$ cat config.mk
export PLATFORM = asap7
export DESIGN_NAME = tdc_meas_sequencer
export DESIGN_NICKNAME = d
export VERILOG_FILES = /design/src/rtl/tdc_meas_sequencer.sv
export SDC_FILE = /design/constraint.sdc
export NUM_CORES = 1
export LEC_CHECK = 0
export ABC_AREA = 1
export BUFFER_PORTS_ARGS = -buffer_cell BUFx2_ASAP7_75t_R
export CAP_MARGIN = 20
export CELL_PAD_IN_SITES_DETAIL_PLACEMENT = 1
export CELL_PAD_IN_SITES_GLOBAL_PLACEMENT = 1
export CORE_MARGIN = 1.2
export CORE_UTILIZATION = 46
export CORNER = BC
export DETAILED_ROUTE_END_ITERATION = 8
export GPL_TIMING_DRIVEN = 0
export PLACE_DENSITY = 0.79
export SKIP_LAST_GASP = 1
export SLEW_MARGIN = 15
export SYNTH_ARGS = -nofsm -noshare
export SYNTH_HDL_FRONTEND = slang
export SYNTH_SLANG_ARGS = --single-unit
$ cat constraint.sdc
# times in ps, capacitances in fF
create_clock -name clk -period 260 [get_ports clk]
set_clock_uncertainty 15 [all_clocks]
set_input_delay 65 -clock clk [delete_from_list [all_inputs] [get_ports clk]]
set_output_delay 65 -clock clk [all_outputs]
set_load 1 [all_outputs]
$ cat src/rtl/tdc_meas_sequencer.sv
// rtl/tdc_meas_sequencer.sv - burst sequencer for single-shot TDC measurements with byte-stream result output
//
// Purpose:
//   Runs a burst of 1..16 TDC shots. Each shot clears the TDC, counts coarse
//   clock cycles until a stop rising edge (or a coarse timeout), collects the
//   fine interpolator code (or times out waiting for it), then streams a
//   4-byte result frame over a valid/ready byte interface. eot pulses once
//   when the whole burst has been sent.
//
// Ports:
//   clk         system clock, rising edge
//   reset       asynchronous, active-high
//   arm         start-burst request, only looked at while idle
//   burst_len   shots per burst, latched on arm (0 selects 16)
//   stop        synchronised stop event; its rising edge ends a shot
//   fine_code   fine interpolator code
//   fine_valid  single-cycle strobe qualifying fine_code
//   tdc_clear   one-cycle clear pulse to the TDC core
//   tx_data     result byte
//   tx_valid    tx_data valid
//   tx_ready    byte accepted when high together with tx_valid
//   busy        high whenever not idle
//   eot         one-cycle end-of-burst pulse
//
// Frame layout: {timeout, 3'b000, index}, coarse[15:8], coarse[7:0], fine.

module tdc_meas_sequencer #(
    parameter logic [15:0] TIMEOUT_CYC = 16'hFFFF,
    parameter int unsigned FINE_WAIT   = 8
) (
    input  logic       clk,
    input  logic       reset,
    input  logic       arm,
    input  logic [3:0] burst_len,
    input  logic       stop,
    input  logic [7:0] fine_code,
    input  logic       fine_valid,
    output logic       tdc_clear,
    output logic [7:0] tx_data,
    output logic       tx_valid,
    input  logic       tx_ready,
    output logic       busy,
    output logic       eot
);

    typedef enum logic [2:0] {
        S_IDLE      = 3'd0,
        S_CLEAR     = 3'd1,
        S_RUN       = 3'd2,
        S_WAIT_FINE = 3'd3,
        S_SEND      = 3'd4,
        S_DONE      = 3'd5
    } state_t;

    localparam logic [15:0] COARSE_LAST = TIMEOUT_CYC - 16'd1;
    localparam logic [7:0]  FINE_LAST   = 8'(FINE_WAIT - 1);

    state_t      state_q, state_d;
    logic        stop_dly_q, stop_dly_d;
    logic [15:0] coarse_q, coarse_d;
    logic [15:0] coarse_cap_q, coarse_cap_d;
    logic [7:0]  fine_cap_q, fine_cap_d;
    logic        timeout_q, timeout_d;
    logic [3:0]  index_q, index_d;
    logic [4:0]  remaining_q, remaining_d;
    logic [7:0]  fine_cnt_q, fine_cnt_d;
    logic [1:0]  byte_q, byte_d;
    logic        tx_valid_q, tx_valid_d;
    logic [7:0]  tx_data_q, tx_data_d;

    logic        stop_edge;
    logic        coarse_expired;
    logic        fine_expired;
    logic        tx_fire;
    logic        last_byte;
    logic [1:0]  byte_sel;
    logic [7:0]  frame_byte;

    always_comb begin
        stop_edge      = stop & ~stop_dly_q;
        coarse_expired = (coarse_q == COARSE_LAST);
        fine_expired   = (fine_cnt_q == FINE_LAST);
        tx_fire        = tx_valid_q & tx_ready;
        last_byte      = (byte_q == 2'd3);
    end

    // Byte to present next: the current index when nothing is on the bus yet
    // (first byte of the frame), otherwise the one after the byte now on the bus.
    always_comb begin
        byte_sel = tx_valid_q ? (byte_q + 2'd1) : byte_q;
        case (byte_sel)
            2'd0:    frame_byte = {timeout_q, 3'b000, index_q};
            2'd1:    frame_byte = coarse_cap_q[15:8];
            2'd2:    frame_byte = coarse_cap_q[7:0];
            default: frame_byte = fine_cap_q;
        endcase
    end

    // State register and datapath registers
    always_ff @(posedge clk or posedge reset) begin
        if (reset) begin
            state_q      <= S_IDLE;
            stop_dly_q   <= 1'b0;
            coarse_q     <= 16'd0;
            coarse_cap_q <= 16'd0;
            fine_cap_q   <= 8'd0;
            timeout_q    <= 1'b0;
            index_q      <= 4'd0;
            remaining_q  <= 5'd0;
            fine_cnt_q   <= 8'd0;
            byte_q       <= 2'd0;
            tx_valid_q   <= 1'b0;
            tx_data_q    <= 8'h00;
        end else begin
            state_q      <= state_d;
            stop_dly_q   <= stop_dly_d;
            coarse_q     <= coarse_d;
            coarse_cap_q <= coarse_cap_d;
            fine_cap_q   <= fine_cap_d;
            timeout_q    <= timeout_d;
            index_q      <= index_d;
            remaining_q  <= remaining_d;
            fine_cnt_q   <= fine_cnt_d;
            byte_q       <= byte_d;
            tx_valid_q   <= tx_valid_d;
            tx_data_q    <= tx_data_d;
        end
    end

    // Next-state logic
    always_comb begin
        state_d = state_q;
        case (state_q)
            S_IDLE: begin
                if (arm) begin
                    state_d = S_CLEAR;
                end
            end
            S_CLEAR: begin
                state_d = S_RUN;
            end
            S_RUN: begin
                // A stop edge in the timeout cycle still counts as a measurement.
                if (stop_edge) begin
                    state_d = S_WAIT_FINE;
                end else if (coarse_expired) begin
                    state_d = S_SEND;
                end
            end
            S_WAIT_FINE: begin
                if (fine_valid || fine_expired) begin
                    state_d = S_SEND;
                end
            end
            S_SEND: begin
                if (tx_fire && last_byte) begin
                    state_d = (remaining_q > 5'd1) ? S_CLEAR : S_DONE;
                end
            end
            S_DONE: begin
                state_d = S_IDLE;
            end
            default: begin
                state_d = S_IDLE;
            end
        endcase
    end

    // Datapath next values
    always_comb begin
        stop_dly_d   = stop;
        coarse_d     = coarse_q;
        coarse_cap_d = coarse_cap_q;
        fine_cap_d   = fine_cap_q;
        timeout_d    = timeout_q;
        index_d      = index_q;
        remaining_d  = remaining_q;
        fine_cnt_d   = fine_cnt_q;
        byte_d       = byte_q;
        tx_valid_d   = tx_valid_q;
        tx_data_d    = tx_data_q;

        case (state_q)
            S_IDLE: begin
                if (arm) begin
                    remaining_d = (burst_len == 4'd0) ? 5'd16 : {1'b0, burst_len};
                    index_d     = 4'd0;
                end
            end
            S_CLEAR: begin
                coarse_d = 16'd0;
                byte_d   = 2'd0;
            end
            S_RUN: begin
                coarse_d   = coarse_q + 16'd1;
                fine_cnt_d = 8'd0;
                if (stop_edge) begin
                    coarse_cap_d = coarse_q;
                    timeout_d    = 1'b0;
                end else if (coarse_expired) begin
                    coarse_cap_d = 16'hFFFF;
                    fine_cap_d   = 8'hFF;
                    timeout_d    = 1'b1;
                end
            end
            S_WAIT_FINE: begin
                if (fine_valid) begin
                    fine_cap_d = fine_code;
                end else if (fine_expired) begin
                    fine_cap_d = 8'hFF;
                    timeout_d  = 1'b1;
                end else begin
                    fine_cnt_d = fine_cnt_q + 8'd1;
                end
            end
            S_SEND: begin
                // tx_valid is low only in the first SEND cycle, so raising it
                // here puts byte 0 on the bus one cycle after SEND entry.
                if (!tx_valid_q) begin
                    tx_valid_d = 1'b1;
                    tx_data_d  = frame_byte;
                end else if (tx_fire) begin
                    if (last_byte) begin
                        tx_valid_d  = 1'b0;
                        index_d     = index_q + 4'd1;
                        remaining_d = remaining_q - 5'd1;
                    end else begin
                        byte_d    = byte_q + 2'd1;
                        tx_data_d = frame_byte;
                    end
                end
            end
            default: begin
            end
        endcase
    end

    // Outputs
    always_comb begin
        tdc_clear = (state_q == S_CLEAR);
        busy      = (state_q != S_IDLE);
        eot       = (state_q == S_DONE);
        tx_valid  = tx_valid_q;
        tx_data   = tx_data_q;
    end

endmodule

==> results of run 1 <==
-- layout by cell type (no fill, tap or decap) --
cell         instances
NOR2x1              67
NAND3x1              4
BUFx4                9
BUFx4f               3
OAI22x1              2
AOI21x1             29
NOR2x2               3
INVx1               56
XOR2x2              11
OR2x2                7
OR5x1                1
AND2x2              23
OAI21x1             33
AO32x1               1
BUFx6f               7
AOI22x1             19
AND4x1               4
BUFx8                1
BUFx12               1
AO21x1              28
AO22x1               1
BUFx2               35
OR4x1                3
NAND2x1             29
NAND2x2              5
BUFx3                9
INVx4                3
AO21x2               1
NAND3x2              1
TIEHIx1             73
BUFx16f              2
AND3x1              27
OA21x2              16
DFFASRHQNx1         73
INVx3                3
AND3x4               1
INVx2                5
-- flip-flops by register name, indices dropped and copies added (netlist names) --
signal        cells
tx_valid          1
fine_cap_q        8
fine_cnt_q        8
coarse_q         16
byte_q            2
state_q           3
remaining_q       5
tx_data           8
index_q           4
timeout_q         1
stop_dly_q        1
coarse_cap_q     16
-- timing repair --
action,CTS,global route
hold buffers,1,0
setup endpoints to repair,1,1
pin swaps,0,0
setup buffers,4,0
gates cloned,0,0
gates resized for setup,3,2
hold endpoints to repair,1,0
-- logic make-up after synthesis --
family                 synth area share
other                          0.000667
XOR/XNOR                         0.0269
flip-flops                        0.422
AND/OR/NAND/NOR                   0.250
AO/OA/AOI/OAI                     0.225
buffers and inverters            0.0752
-- critical path, stage by stage (launching register included) --
cell,delay (ps)
DFFASRHQNx1,48
INVx2,14
AND3x4,23
BUFx6f,16
BUFx2,17
-- routing by layer --
layer  track usage  share of wire  vias up  wire length (um)
M1               -              -     1705                 -
M2           0.177           0.40     2540               511
M3           0.167           0.52      160               659
M4          0.0188          0.059       32                75
M5          0.0241          0.025        0                32
M6               0              0        0                 0
M7               0              0        -                 0
-- power breakdown --
part	internal [uW]	switching (uW)	total [uW]
Sequential	550	123	673
Clock	134	159	293
Combinational	456	598	1050
Total	1140	879	2020
-- through the flow --
stage | power (uW) | worst slack [ps] | TNS [ps] | area, um^2
floorplan | 1560 | 41.7 | 0 | 68.7
global placement | 1700 | -4.56 | -170 | 73.3
detailed placement | 1720 | 21.0 | 0 | 74.0
CTS | 2030 | 0.208 | 0 | 76.2
global route | 2100 | 1.49 | 0 | 76.3
finish | 2020 | 8.47 | 0 | 76.3
-- cell usage after synthesis, drive strengths merged --
master,n
AND4,4
AOI21,29
NAND2,34
OR2,7
AND2,23
OR5,1
TIEHI,1
AO21,29
AO32,1
OAI22,2
INV,63
OA21,16
OR4,3
NAND3,5
XOR2,11
DFFASRHQN,73
OAI21,33
BUF,20
AOI22,19
NOR2,70
AO22,1
AND3,28
-- final timing paths --
check | slack [ps] | endpoint | cells past startpoint | from
max in group asynchronous | 141 | remaining_q[4]$_DFFE_PP0P_ | 4 | reset
min reg2reg | 23 | coarse_cap_q[15]$_DFFE_PP0P_ | 1 | coarse_cap_q[15]$_DFFE_PP0P_
min in group clk | 12 | stop_dly_q$_DFF_PP0_ | 2 | stop
max | 8 | tdc_clear | 4 | state_q[0]$_DFFE_PP0P_
min | 10 | stop_dly_q$_DFF_PP0_ | 2 | reset
max reg2reg | 16 | fine_cnt_q[0]$_DFFE_PP0P_ | 9 | state_q[2]$_DFFE_PP0P_
-- area by class of cell --
cell class | count | area, um^2
clock inverters | 4 | 0.321
tie cells | 73 | 3.19
plain buffers | 20 | 2.11
inverters | 63 | 2.90
flip-flops and latches | 73 | 27.7
well taps | 86 | 2.51
fillers | 966 | 61.6
repair buffers | 36 | 3.24
clock buffers | 11 | 1.33
multi-input cells | 316 | 33.0
==> run summary, run 1 <==
outcome - completed
Syn Std Cell Area - 65.5 um^2
Synth cell types - 32
RSZ-0062 raised after global routing - false
Post-Synthesis Cells - 473
worst-path maximum fanout - 10
fin cells - 682
worst skew pair latency - 48 ps
Die ar. - 206 um^2
placed cells - 662
share of layout cells above drive strength 1 - 0.245
Hold Crit Class - input port to async pin
sequential area share after synthesis - 0.422
Synth Register Bits - 73
clk root buf - BUFx4
f_max - 3.98 GHz
Vias/cell - 6.51
vias post-DR - 4437
Leak - 0.0387 uW
WP data required - 180 ps
remaining antenna violation count after routing - 0
Tightest Pin Transition - 62.1 ps
Ys Warns - 1
Worst Setup End Kind - primary output
top cells by area, synth - DFFASRHQNx1, NOR2x1, OAI21x1
GRT overflow - 0
final setup fails - 0
largest net degree at the start of global routing - 33
antenna fix cells - 0
critical path arrival - 172 ps
Pre-antenna DRT Iters - 3
FP Rows - 43
Horiz. Die Dim - 14.3 um
gr usage total - 0.0796
# DRC - 0
leading area contributor after synthesis - DFFASRHQNx1
Final Hold Fails - 0
DRT Wirelength - 1280 um
minimum clock period - 252 ps
Slew Viols, Final - 0
H-Tree Level Count - 3
maxcap violations - 0
Final Cycle Share - 0.967
Relative slew margins - 0.806
WL/cell - 1.88 um
vias in the first global route - 4332
Initial Util - 0.475
Util after Layout - 0.553
CP startpoint kind - flip-flop
first-pass GRT wire length - 2130 um
GPL Wtd Cong - 0.545
post-DP HPWL - 1010 um
peak supply drop - 5940 uV
Die Y - 14.3 um
Sink Count - 73
Clock Tree Buf Depth - 2
CTS Buf Count - 9
Hold WS - 9.79 ps
initial DRC count - 66
syn_area_per_cell - 0.139 um^2
CP Class - flip-flop to primary output
CTS tree - done
I/O pin count - 30
Synth top area share - 0.422
Area Growth Syn to Fin - 16.4%
clock slew at reported path FFs - 17 ps
pwr/cell area - 26500 nW/um^2
Layout Nets - 610
Buffers on Ports - 29
core box area - 138 um^2
No activity file was read; power rests on OpenSTA's default activity.
==> inputs of run 2 (changes only) <==
--- a/config.mk
+++ b/config.mk
@@ -13,9 +13,11 @@
 export CORE_MARGIN = 1.2
 export CORE_UTILIZATION = 46
 export CORNER = BC
+export CTS_BUF_LIST = BUFx16f_ASAP7_75t_R
 export DETAILED_ROUTE_END_ITERATION = 8
 export GPL_TIMING_DRIVEN = 0
 export PLACE_DENSITY = 0.79
+export SKIP_CTS_REPAIR_TIMING = 1
 export SKIP_LAST_GASP = 1
 export SLEW_MARGIN = 15
 export SYNTH_ARGS = -nofsm -noshare
==> run 2 against run 1 <==
Compared with the run above: sequential power is 2% higher; combinational power hardly changed; critical path type unchanged; worst setup slack worse by 1.1 ps; cell count is 0.44% lower; non-clock buffer count is 3 lower; clock power is 78% higher; flip-flop and latch count stayed put; global-route usage hardly changed; largest power group unchanged; power is 11% higher; clock-buffer cell count is 2 lower.
==> run summary, run 2 (same netlist as run 1, synthesis figures left out) <==
critical path arrival - 173 ps (was 172 ps)
Die Y - 14.3 um (unchanged)
HP Start - stop
outcome - completed (unchanged)
top flop regs - coarse_cap_q x16, coarse_q x16 (unchanged)
beginning of the critical path - state_q[0]$_DFFE_PP0P_ (unchanged)
Die ar. - 206 um^2 (unchanged)
f_max - 3.96 GHz (was 3.98 GHz)
Vias/cell - 6.53 (was 6.51)
post-route setup slack - 7.41 ps (was 8.47 ps)
area of the multi-input gates - 32.9 um^2 (was 33.0 um^2)
Tightest Pin Transition - 62.1 ps (about the same)
RSZ-0062 raised after global routing - false (unchanged)
CTS tree - done (unchanged)
Buffers on Ports - 29 (unchanged)
first-pass GRT wire length - 2130 um (about the same)
share of layout cells above drive strength 1 - 0.241 (was 0.245)
CP startpoint kind - flip-flop (unchanged)
GRT overflow - 0 (unchanged)
core box area - 138 um^2 (unchanged)
DRT Wirelength - 1290 um (was 1280 um)
Worst Hold Path EP - stop_dly_q$_DFF_PP0_
H-Tree Level Count - 3 (unchanged)
register area - 27.7 um^2 (unchanged)
Initial Util - 0.475 (unchanged)
Final Cycle Share - 0.972 (was 0.967)
# DRC - 0 (unchanged)
r2r endpoint - coarse_cap_q[3]$_DFFE_PP0P_ (was fine_cnt_q[0]$_DFFE_PP0P_)
Horiz. Die Dim - 14.3 um (unchanged)
WL/cell - 1.90 um (was 1.88 um)
pwr/cell area - 28900 nW/um^2 (was 26500 nW/um^2)
WP depth - 4 (unchanged)
most frequent cells in the layout - DFFASRHQNx1, TIEHIx1, NOR2x1 (unchanged)
Fill cells - 958 (was 966)
Final Hold Fails - 0 (unchanged)
M4 routed WL - 65 um (was 75 um)
Sink Count - 73 (unchanged)
gr usage total - 0.0797 (was 0.0796)
Slew Viols, Final - 0 (unchanged)
hold depth - 1
Setup TNS - 0 ps (unchanged)
area post-placement - 74.0 um^2 (unchanged)
Buf/Inv on CP - 3 (unchanged)
Pre-antenna DRT Iters - 3 (unchanged)
CP Class - flip-flop to primary output (unchanged)
remaining antenna violation count after routing - 0 (unchanged)
Hold WS - 12.6 ps (was 9.79 ps)
CTS Buf Count - 9 (unchanged)
Leak - 0.0402 uW (was 0.0387 uW)
max incr delay on CP - 49 ps (was 48 ps)
r2r setup slk - 24 ps (was 16 ps)
clock slew at reported path FFs - 9 ps (was 17 ps)
Relative slew margins - 0.806 (about the same)
worst r2r path cells - 8 (was 9)
DR WL M3 - 676 um (was 659 um)
WP data required - 180 ps (about the same)
vias in the first global route - 4340 (was 4332)
wire length on M2 - 514 um (was 511 um)
CP delay by family, top - buffers and inverters (was flip-flops)
antenna fix cells - 0 (unchanged)
maxcap violations - 0 (unchanged)
initial DRC count - 50 (was 66)
Util after Layout - 0.562 (was 0.553)
largest net degree at the start of global routing - 33 (unchanged)
Critical-path top delay cell - DFFASRHQNx1 (unchanged)
Top Layer Used - M5 (unchanged)
clk root buf - BUFx16f (was BUFx4)
vias post-DR - 4431 (was 4437)
GPL Wtd Cong - 0.545 (unchanged)
Worst Setup End Kind - primary output (unchanged)
minimum clock period - 253 ps (was 252 ps)
final setup fails - 0 (unchanged)
Final Instance Area - 77.5 um^2 (was 76.3 um^2)
I/O pin count - 30 (unchanged)
R2R Path Start - coarse_q[4]$_DFFE_PP0P_ (was state_q[2]$_DFFE_PP0P_)
CP cell instances - INVx2 -> AND3x2 -> BUFx4f -> BUFx2 (was INVx2 -> AND3x4 -> BUFx6f -> BUFx2)
Layout Nets - 607 (was 610)
Hold Crit Class - input port to flip-flop (was input port to async pin)
worst-path maximum fanout - 10 (unchanged)
Clock Tree Buf Depth - 2 (unchanged)
peak supply drop - 8300 uV (was 5940 uV)
worst skew pair latency - 38 ps (was 48 ps)
FP Rows - 43 (unchanged)
post-DP HPWL - 1010 um (unchanged)
dpl ws - 21.0 ps (unchanged)
Area Growth Syn to Fin - 18.3% (was 16.4%)
## run 2: area by class of cell
type                            instances  area share
Sequential cell                        73       0.357
Tap cell                               86      0.0323
Multi-Input combinational cell        316       0.424
Tie cell                               73      0.0412
Buffer                                 20      0.0269
Clock buffer                            9      0.0372
Timing Repair Buffer                   33      0.0378
Inverter                               63      0.0374
Clock inverter                          6     0.00564
## run 2: power breakdown
group	switching (uW)	internal (uW)	leakage, uW
logic	588	445	0.0287
clock network	197	324	0.00323
registers	130	554	0.00823
total	915	1320	0.0402
## run 2: metrics by stage
stage,total power (uW),cells
2_1_floorplan,1560,545
3_3_place_gp,1700,660
3_5_place_dp,1720,662
4_1_cts,2240,677
5_1_grt,2320,679
6_report,2240,679
## run 2: worst max path at each step
stage / to
final: tdc_clear
after global routing: tdc_clear
after CTS: tdc_clear
after detailed placement: tdc_clear
after global placement: remaining_q[2]$_DFFE_PP0P_
after floorplan: fine_cnt_q[0]$_DFFE_PP0P_
## run 2: routing by layer
layer,vias up,global-route usage
M7,-,0
M6,0,0
M5,0,0.0283
M4,32,0.0159
M3,151,0.170
M2,2549,0.173
M1,1699,-
==> inputs of run 3 (changes only) <==
--- a/config.mk
+++ b/config.mk
@@ -6,7 +6,7 @@
 export NUM_CORES = 1
 export LEC_CHECK = 0
 export ABC_AREA = 1
-export BUFFER_PORTS_ARGS = -buffer_cell BUFx2_ASAP7_75t_R
+export BUFFER_PORTS_ARGS = -buffer_cell BUFx4_ASAP7_75t_R
 export CAP_MARGIN = 20
 export CELL_PAD_IN_SITES_DETAIL_PLACEMENT = 1
 export CELL_PAD_IN_SITES_GLOBAL_PLACEMENT = 1
==> run 3 against run 2 <==
Compared with the run above: cell count rose by 0.29%; largest cell class unchanged; clock-buffer cell count did not move; register-to-register slack about the same; power rose by 1.6%; maximum frequency decreased by 1.6%; critical path depth stayed put; largest power group unchanged; global-route usage rose by 0.24 points; die area did not move; worst setup slack worse by 4.2 ps; hold slack improved by 5.6 ps.
==> run summary, run 3 (same netlist as run 1, synthesis figures left out) <==
outcome - completed (unchanged)
M4 routed WL - 63 um (was 65 um)
core box area - 138 um^2 (unchanged)
Setup TNS - 0 ps (unchanged)
worst skew pair latency - 38 ps (about the same)
critical path arrival - 177 ps (was 173 ps)
FP Rows - 43 (unchanged)
GRT overflow - 0 (unchanged)
Vias/cell - 6.54 (was 6.53)
minimum clock period - 257 ps (was 253 ps)
Util after Layout - 0.569 (was 0.562)
pwr/cell area - 29000 nW/um^2 (was 28900 nW/um^2)
peak supply drop - 7690 uV (was 8300 uV)
Final Cycle Share - 0.988 (was 0.972)
Tightest Pin Transition - 65.8 ps (was 62.1 ps)
DR WL M3 - 717 um (was 676 um)
Buffers on Ports - 29 (unchanged)
WL/cell - 1.97 um (was 1.90 um)
Leak - 0.0413 uW (was 0.0402 uW)
register area - 27.7 um^2 (unchanged)
f_max - 3.89 GHz (was 3.96 GHz)
CP Class - flip-flop to primary output (unchanged)
Initial Util - 0.475 (unchanged)
Clock Tree Buf Depth - 2 (unchanged)
remaining antenna violation count after routing - 0 (unchanged)
Area Growth Syn to Fin - 19.8% (was 18.3%)
# DRC - 0 (unchanged)
first-pass GRT wire length - 2190 um (was 2130 um)
Layout Nets - 608 (was 607)
Worst Setup End Kind - primary output (unchanged)
Top Layer Used - M5 (unchanged)
Pre-antenna DRT Iters - 3 (unchanged)
Fill cells - 985 (was 958)
wire length on M2 - 520 um (was 514 um)
Die ar. - 206 um^2 (unchanged)
area of the multi-input gates - 32.9 um^2 (unchanged)
clock slew at reported path FFs - 8 ps (was 9 ps)
GPL Wtd Cong - 0.556 (was 0.545)
H-Tree Level Count - 3 (unchanged)
Sw Ratio - 0.404 (was 0.409)
post-DP HPWL - 1050 um (was 1010 um)
final setup fails - 0 (unchanged)
Hold WS - 18.2 ps (was 12.6 ps)
Psw - 919 uW (was 915 uW)
worst-path maximum fanout - 10 (unchanged)
clk root buf - BUFx16f (unchanged)
gr usage total - 0.0821 (was 0.0797)
WP data required - 180 ps (about the same)
I/O pin count - 30 (unchanged)
CTS tree - done (unchanged)
Horiz. Die Dim - 14.3 um (unchanged)
largest net degree at the start of global routing - 35 (was 33)
Final Hold Fails - 0 (unchanged)
Internal - 1360 uW (was 1320 uW)
CP startpoint kind - flip-flop (unchanged)
share of layout cells above drive strength 1 - 0.242 (was 0.241)
vias post-DR - 4453 (was 4431)
CTS Buf Count - 9 (unchanged)
Relative slew margins - 0.794 (was 0.806)
DRT Wirelength - 1340 um (was 1290 um)
dpl ws - 17.1 ps (was 21.0 ps)
vias in the first global route - 4386 (was 4340)
Hold Crit Class - input port to flip-flop (unchanged)
share of total power in sequential cells - 0.302 (was 0.306)
most frequent cells in the layout - DFFASRHQNx1, TIEHIx1, NOR2x1 (unchanged)
clock network fraction of design power - 0.229 (was 0.233)
maxcap violations - 0 (unchanged)
Slew Viols, Final - 0 (unchanged)
initial DRC count - 83 (was 50)
top flop regs - coarse_cap_q x16, coarse_q x16 (unchanged)
antenna fix cells - 0 (unchanged)
Sink Count - 73 (unchanged)
Gate power share - 0.469 (was 0.462)
Die Y - 14.3 um (unchanged)
post-route setup slack - 3.22 ps (was 7.41 ps)
==> run 3: power groups by stage <==
stage,sequential (uW),clock (uW),combinational [uW]
3_3_place_gp,694,0,1030
3_5_place_dp,696,0,1050
2_1_floorplan,676,0,880
5_1_grt,695,539,1120
6_report,686,521,1070
4_1_cts,690,525,1060
==> run 3: cell type report <==
type / count / area share
Sequential cell: 73 / 0.352
Tie cell: 73 / 0.0407
Multi-Input combinational cell: 316 / 0.419
Clock buffer: 9 / 0.0368
Timing Repair Buffer: 34 / 0.0492
Buffer: 20 / 0.0269
Clock inverter: 7 / 0.00594
Inverter: 63 / 0.0370
Tap cell: 86 / 0.0319
==> run 3: path summary, 6_finish.rpt <==
kind | depth (start not counted) | start | endpoint | slack [ps]
max in group asynchronous | 4 | reset | remaining_q[0]$_DFFE_PP0P_ | 123
min in group asynchronous | 2 | reset | stop_dly_q$_DFF_PP0_ | 28
worst min-delay path | 1 | stop | stop_dly_q$_DFF_PP0_ | 18
worst min register to register | 1 | coarse_cap_q[9]$_DFFE_PP0P_ | coarse_cap_q[9]$_DFFE_PP0P_ | 23
worst max register to register | 8 | state_q[1]$_DFFE_PP0P_ | fine_cnt_q[0]$_DFFE_PP0P_ | 22
worst max-delay path | 4 | state_q[0]$_DFFE_PP0P_ | tdc_clear | 3
==> run 3: worst max-delay path: stages (launching register included) <==
cell and delay [ps]:
DFFASRHQNx1 53, INVx2 15, AND3x2 27, BUFx6f 18, BUFx4 21
==> run 3: metrics by stage <==
| stage | std cells | area [um^2] | power, uW |
|---|---|---|---|
| final | 681 | 78.5 | 2270 |
| after CTS | 678 | 78.2 | 2270 |
| after global routing | 681 | 78.5 | 2360 |
| after floorplan | 545 | 68.7 | 1560 |
| after detailed placement | 662 | 74.8 | 1750 |
| after global placement | 660 | 74.2 | 1730 |
==> run 3: layer usage <==
layer	track usage	up-vias
M7	0	-
M6	0	0
M5	0.0273	0
M4	0.0133	31
M3	0.179	148
M2	0.178	2572
M1	-	1702
